[src/rtl/mix_round_sequencer.sv]
// Sequenced eight-word mixing engine: seeds the state, applies one mixing stage per clock
// for a programmed number of rounds, then presents the result behind a valid/ready handshake.
// Optional feature: define MIX_SEQ_ABORT_EN to add an `abort` input that cancels a running job.
module mix_round_sequencer #(
  parameter int ROUNDS_W = 4
) (
  input  logic                clk,
  input  logic                rst_n,
  input  logic                start_valid,
  output logic                start_ready,
  input  logic [31:0]         seed,
  input  logic [ROUNDS_W-1:0] rounds,
  output logic                busy,
  output logic                done_valid,
  input  logic                done_ready,
  input  logic [2:0]          result_sel,
  output logic [31:0]         result,
  output logic [ROUNDS_W-1:0] round_cnt,
  output logic [2:0]          stage
`ifdef MIX_SEQ_ABORT_EN
  ,
  input  logic                abort
`endif
);

  // Handshakes: start is accepted on an edge with start_valid && start_ready;
  // the result is consumed on an edge with done_valid && done_ready.

  typedef enum logic [1:0] {
    IDLE = 2'd0,
    RUN  = 2'd1,
    DONE = 2'd2
  } state_t;

  localparam logic [31:0] MUL_A [8] = '{32'd2, 32'd3, 32'd5, 32'd7, 32'd11, 32'd13, 32'd17, 32'd19};
  localparam logic [31:0] ADD_B [8] = '{32'd3, 32'd5, 32'd7, 32'd11, 32'd13, 32'd17, 32'd19, 32'd23};
  localparam logic [31:0] MUL_C [8] = '{32'd2, 32'd3, 32'd3, 32'd3, 32'd5, 32'd13, 32'd35, 32'd87};
  localparam logic [31:0] ADD_D [8] = '{32'd0, 32'd1, 32'd8, 32'd27, 32'd64, 32'd125, 32'd216, 32'd343};

  state_t              state;
  state_t              state_nx;
  logic [31:0]         o   [8];
  logic [31:0]         mix [8];
  logic [ROUNDS_W-1:0] target;
  logic [ROUNDS_W-1:0] round_inc;
  logic                abort_hit;
  logic                last_stage;

`ifdef MIX_SEQ_ABORT_EN
  assign abort_hit = abort;
`else
  assign abort_hit = 1'b0;
`endif

  assign start_ready = (state == IDLE);
  assign busy        = (state == RUN);
  assign done_valid  = (state == DONE);
  assign result      = o[result_sel];
  assign round_inc   = round_cnt + 1'b1;
  // A target of zero wraps round_inc back to zero after 2^ROUNDS_W rounds.
  assign last_stage  = (stage == 3'd7) && (round_inc == target);

  // Words are updated in index order, each reading the already-updated lower words.
  always_comb begin
    for (int i = 0; i < 8; i++) mix[i] = o[i];
    for (int i = 0; i < 8; i++) begin
      case (stage)
        3'd0: mix[i] = mix[i] + 32'(i);
        3'd1: mix[i] = mix[i] + mix[3'(i + 7)];
        3'd2: mix[i] = mix[i] + mix[3'(i + 1)] - mix[3'(i + 5)];
        3'd3: mix[i] = mix[i] ^ (mix[3'(i + 3)] << 16);
        3'd4: mix[i] = mix[i] - (mix[3'(i + 2)] >> 17) + (mix[3'(i + 4)] >> 12);
        3'd5: mix[i] = mix[i] + mix[3'(i + 7)] - mix[3'(i + 6)];
        3'd6: mix[i] = mix[i] * MUL_A[i] + ADD_B[i];
        default: mix[i] = mix[i] * MUL_C[i] + ADD_D[i];
      endcase
    end
  end

  always_comb begin
    state_nx = state;
    case (state)
      IDLE: if (start_valid) state_nx = RUN;
      RUN: begin
        if (abort_hit)       state_nx = IDLE;
        else if (last_stage) state_nx = DONE;
      end
      DONE: if (done_ready) state_nx = IDLE;
      default: state_nx = IDLE;
    endcase
  end

  always_ff @(posedge clk or negedge rst_n) begin
    if (!rst_n) begin
      state     <= IDLE;
      stage     <= 3'd0;
      round_cnt <= '0;
      target    <= '0;
      for (int i = 0; i < 8; i++) o[i] <= 32'd0;
    end else begin
      state <= state_nx;
      case (state)
        IDLE: begin
          if (start_valid) begin
            stage     <= 3'd0;
            round_cnt <= '0;
            target    <= rounds;
            for (int i = 0; i < 8; i++) o[i] <= seed + 32'(i);
          end
        end
        RUN: begin
          // An aborted edge applies no stage so the partial state stays inspectable.
          if (!abort_hit) begin
            stage <= stage + 3'd1;
            if (stage == 3'd7) round_cnt <= round_inc;
            for (int i = 0; i < 8; i++) o[i] <= mix[i];
          end
        end
        default: ;
      endcase
    end
  end

endmodule

[config.mk]
export PLATFORM = asap7
export DESIGN_NAME = mix_round_sequencer
export DESIGN_NICKNAME = d
export VERILOG_FILES = /design/src/rtl/mix_round_sequencer.sv
export SDC_FILE = /design/constraint.sdc
export NUM_CORES = 2
export LEC_CHECK = 0
export BUFFER_PORTS_ARGS = -buffer_cell BUFx2_ASAP7_75t_R
export CORE_ASPECT_RATIO = 0.8
export CORE_UTILIZATION = 40
export CORNER = BC
export DETAILED_ROUTE_END_ITERATION = 8
export HOLD_SLACK_MARGIN = 5.0
export PLACE_DENSITY_LB_ADDON = 0.05
export SETUP_SLACK_MARGIN = 5.0
export SLEW_MARGIN = 20
export SYNTH_ARGS = -nofsm -noshare
export SYNTH_HDL_FRONTEND = slang
export SYNTH_SLANG_ARGS = --single-unit
export TNS_END_PERCENT = 50
[constraint.sdc]
# times in ps, capacitances in fF
create_clock -name clk -period 1860 [get_ports clk]
set_input_delay 186 -clock clk [delete_from_list [all_inputs] [get_ports clk]]
set_output_delay 186 -clock clk [all_outputs]
set_load 10 [all_outputs]
==> results list <==
- The run finished with clean final reports.
- Final core utilization: 40.00%
- Minimum setup slack in the final design: between 40 and 50 ps
* Min-delay src: round_cnt[3]
- For the pin with the worst max-slew slack, the measured transition is 268.0 ps.
- The hold violation total from the final report was 0.
- Critical Path RT: 1926 ps
- Type of the worst setup path: reg -> reg
- The worst setup path is launched from a flop.
- The min-delay analysis places its worst path in the category reg -> reg.
- Remaining routing DRC violations: 0
- Maximum number of buffers from clock root to sink: 3
* Ant diodes: 0
- Worst R2R Path Depth: between 60 and 70
- Number of standard-cell rows in the floorplan: between 150 and 200
- In this run the critical register-to-register path is launched from stage[1].
* Post-Place Setup Slack: roughly 71 ps
* Total half-perimeter wirelength after legalization and detailed placement: 40.66 mm
- The worst path in the final design needs a cycle of ~1800 ps, including I/O delays and setup.
* Chip Height: 51.64 um
- Counting stages on the worst path, the most repeated cell is MAJx2_ASAP7_75t_R.
* Number of cells traversed by the worst hold path: 1
- Data on the critical path arrives at its endpoint at 1885 ps.
- In this run the horizontal extent of the chip is 64.05 um.
- Number of global-route vias before repair: 88,860
- Netlist area before placement: roughly 0.0012 mm^2
- The first detailed-routing pass took 6 iterations.
- RSZ-0062 raised after global routing: false
- In this run, the number of DRC markers left after iteration 0 of detailed routing was 3,271.
- In the final layout, the share of cells above drive strength 1 is a little over two fifths.
- Async set or reset register ratio after synthesis: 100.0%
- Using the TritonRoute via totals, the vias-per-cell ratio works out to 10.55.
* Synth-to-Final Area Change: -0.5659%
* I/O pin count: 85
- After synthesis the netlist holds a flip-flop and latch count of 269.
* Hold EP: round_cnt[3]
* Gate Count Post-Synth: 10,370
* Slack of the worst reg-to-reg path: 41 ps
- Hold repair after CTS inserted 0 buffers.
- Entering global routing, the biggest net connects 85 pins.
- Dominant cell type by area after synthesis: XNOR2x2_ASAP7_75t_R
- Post-route clock skew: 11.86 ps
- For the final routed database, the setup TNS stands at 0 ps.
* Seq/Total Area, Yosys: 8.275%
* Capturing element type of the critical path: flop
* Post-cts repair resize count: 0
* Global Route Usage Sum: 18.17%
- Relative max-transition margin: between 15 and 20%
- Source-to-sink clock delay at the later pin of the worst-skew pair: 80 ps
- Wire per inst: 5.020 um
- Count of unique library cells instantiated by Yosys: 56
* Clock tree from TritonCTS: done
* First-pass GRT wire length: just under 70 mm
* Final Max Slew Viols: 0
* Final weighted congestion in routability-driven placement: around 0.67
- Yosys attributes the largest share of cell area to XNOR2x2_ASAP7_75t_R 15%, DFFASRHQNx1_ASAP7_75t_R 8.3%, AO21x1_ASAP7_75t_R 6.8%.
- Die Outline Area: 0.003308 mm^2
- Primary FF master, synth: DFFASRHQNx1_ASAP7_75t_R
- Buffers inserted during clock tree synthesis total 22.
* CTS H-tree lvls: 1
- The slowest stage of the critical path belongs to the cell DFFASRHQNx1_ASAP7_75t_R.
- For this configuration, the core starts out at a cell density of 40.23%.
- At the end of the flow, the number of nets in the layout was 10,300.
- Along the worst path, the maximum fanout reaches 16.
* Endpoint of the most critical register-to-register path: o[31]
- Number of violations of the max-capacitance limit: 0
- Area share of the largest cell type after synthesis: 14.97%
- For this design, the sink count on the clock tree is between 200 and 300.
* Biggest cell delay along the critical path: around 90 ps
* Syn avg cell area: around 0.12 um^2
- Wire length after detailed routing: 52.95 mm
- Fmax achieved: 549.8 MHz
- Setup violation total in the final timing report: 0
- In the finished design, the share of the clock period the worst path needs comes to slightly below 100%.
* Reg clk slew, reported paths: 14 ps
* Root buf cell: BUFx16f_ASAP7_75t_R
* GRT Residual Overflow: 0
- Count of buffers inserted at the top-level ports: 84
* Antenna Nets Post-Route: 0
- The core region is 0.003063 mm^2.
* Via count of the routed design: between 100k and 150k
- Synth Warn #: 1
* Worst Hold Margin: between 40 and 50 ps
layout by cell type, fill, tap and decap left out, types with 147 or more instances in the layout:
cell                     Yosys  layout
XNOR2x2_ASAP7_75t_R       1150    1150
AO21x1_ASAP7_75t_R         951     951
INVx1_ASAP7_75t_R          653     649
NAND2x1_ASAP7_75t_R        606     604
OA21x2_ASAP7_75t_R         506     506
AND2x2_ASAP7_75t_R         489     488
OA211x2_ASAP7_75t_R        478     478
XOR2x2_ASAP7_75t_R         473     473
OR3x1_ASAP7_75t_R          453     452
MAJx2_ASAP7_75t_R          442     442
AND3x1_ASAP7_75t_R         369     366
AO221x1_ASAP7_75t_R        321     321
FAx1_ASAP7_75t_R           273     273
NOR2x1_ASAP7_75t_R         273     272
DFFASRHQNx1_ASAP7_75t_R    269     269
TIEHIx1_ASAP7_75t_R          1     269
OR2x2_ASAP7_75t_R          255     255
AOI21x1_ASAP7_75t_R        198     198
OAI21x1_ASAP7_75t_R        172     172
AO32x1_ASAP7_75t_R         151     151
OR4x1_ASAP7_75t_R          147     147
cells in the mapped netlist (38+ instances only):
master	n
AO22x1_ASAP7_75t_R	82
AO221x1_ASAP7_75t_R	321
NAND2x1_ASAP7_75t_R	606
OA21x2_ASAP7_75t_R	506
OR2x2_ASAP7_75t_R	255
BUFx2_ASAP7_75t_R	860
OR3x1_ASAP7_75t_R	453
AO21x1_ASAP7_75t_R	951
OA22x2_ASAP7_75t_R	64
OAI22x1_ASAP7_75t_R	50
XNOR2x2_ASAP7_75t_R	1150
AOI21x1_ASAP7_75t_R	198
NOR3x1_ASAP7_75t_R	50
NOR2x1_ASAP7_75t_R	273
AND5x1_ASAP7_75t_R	41
AND2x2_ASAP7_75t_R	489
AND3x1_ASAP7_75t_R	369
INVx1_ASAP7_75t_R	653
XOR2x2_ASAP7_75t_R	473
AO32x1_ASAP7_75t_R	151
DFFASRHQNx1_ASAP7_75t_R	269
AO31x2_ASAP7_75t_R	38
OA211x2_ASAP7_75t_R	478
OAI21x1_ASAP7_75t_R	172
NAND3x1_ASAP7_75t_R	51
AOI221x1_ASAP7_75t_R	46
AND4x1_ASAP7_75t_R	124
OR4x1_ASAP7_75t_R	147
AOI211x1_ASAP7_75t_R	45
FAx1_ASAP7_75t_R	273
OA31x2_ASAP7_75t_R	56
OR5x1_ASAP7_75t_R	45
MAJx2_ASAP7_75t_R	442
AO211x2_ASAP7_75t_R	48
repair_timing:
item | in CTS | in global routing
hold endpoints to repair | 0 | 0
endpoints found under the setup margin | 0 | 3
setup buffers | 0 | 1
metrics by stage:
| stage | instances | area (um^2) |
|---|---|---|
| after floorplan | 10640 | 1244 |
| after global placement | 10500 | 1212 |
| after detailed placement | 10500 | 1212 |
| after CTS | 10540 | 1224 |
| after global routing | 10550 | 1225 |
| final | 10550 | 1225 |
worst max-delay path, delay by kind of cell, from the launching register on:
family | cells | cell delay, ps
DFF | 1 | 90
adders and majority gates | 21 | 728
buffers and inverters | 7 | 172
AOI/OAI and AO/OA | 23 | 546
and+or+nand+nor | 9 | 203
xor gates and xnor gates | 2 | 41
how the worst max path moves through the flow:
stage / start / end / slack (ps) / cells after the start
floorplan: stage[2] / o[27] / 246 / 68
global placement: stage[1] / o[27] / 83 / 60
detailed placement: stage[1] / o[27] / 71 / 60
CTS: stage[1] / o[31] / 64 / 60
global route: stage[1] / o[27] / 10 / 62
finish: stage[1] / o[31] / 41 / 62
cells by family after synthesis:
kind of cell               synth area share, %
other                                 0.003550
buffers and inverters                    7.649
adders and majority gates                9.229
xor gates and xnor gates                 21.37
and+or+nand+nor                          21.79
AOI/OAI and AO/OA                        31.69
DFF                                      8.275
per-layer routing:
layer	routed length, um	vias up	track usage [%]
M7	40	-	0.08489
M6	193	14	0.5575
M5	1788	52	3.660
M4	8309	885	10.04
M3	23380	9732	34.10
M2	19230	65020	41.01
M1	-	35560	-
flip-flops by register name, summed over array words and instances, names as in the netlist:
name and count:
target 4, round_cnt 4, o 256, state 2, stage 3
final cells by class:
class / instances / area (um^2)
Clock inverter: 7 / 0.5978
Timing Repair Buffer: 198 / 17.95
Clock buffer: 33 / 11.28
Multi-Input combinational cell: 8561 / 1037
Tie cell: 269 / 11.77
Inverter: 659 / 29.04
Fill cell: 15740 / 1838
Tap cell: 551 / 16.07
Sequential cell: 269 / 102.0
Power is not shown: default switching activity piles up to over one toggle a cycle in this logic, so the estimate is an artifact.
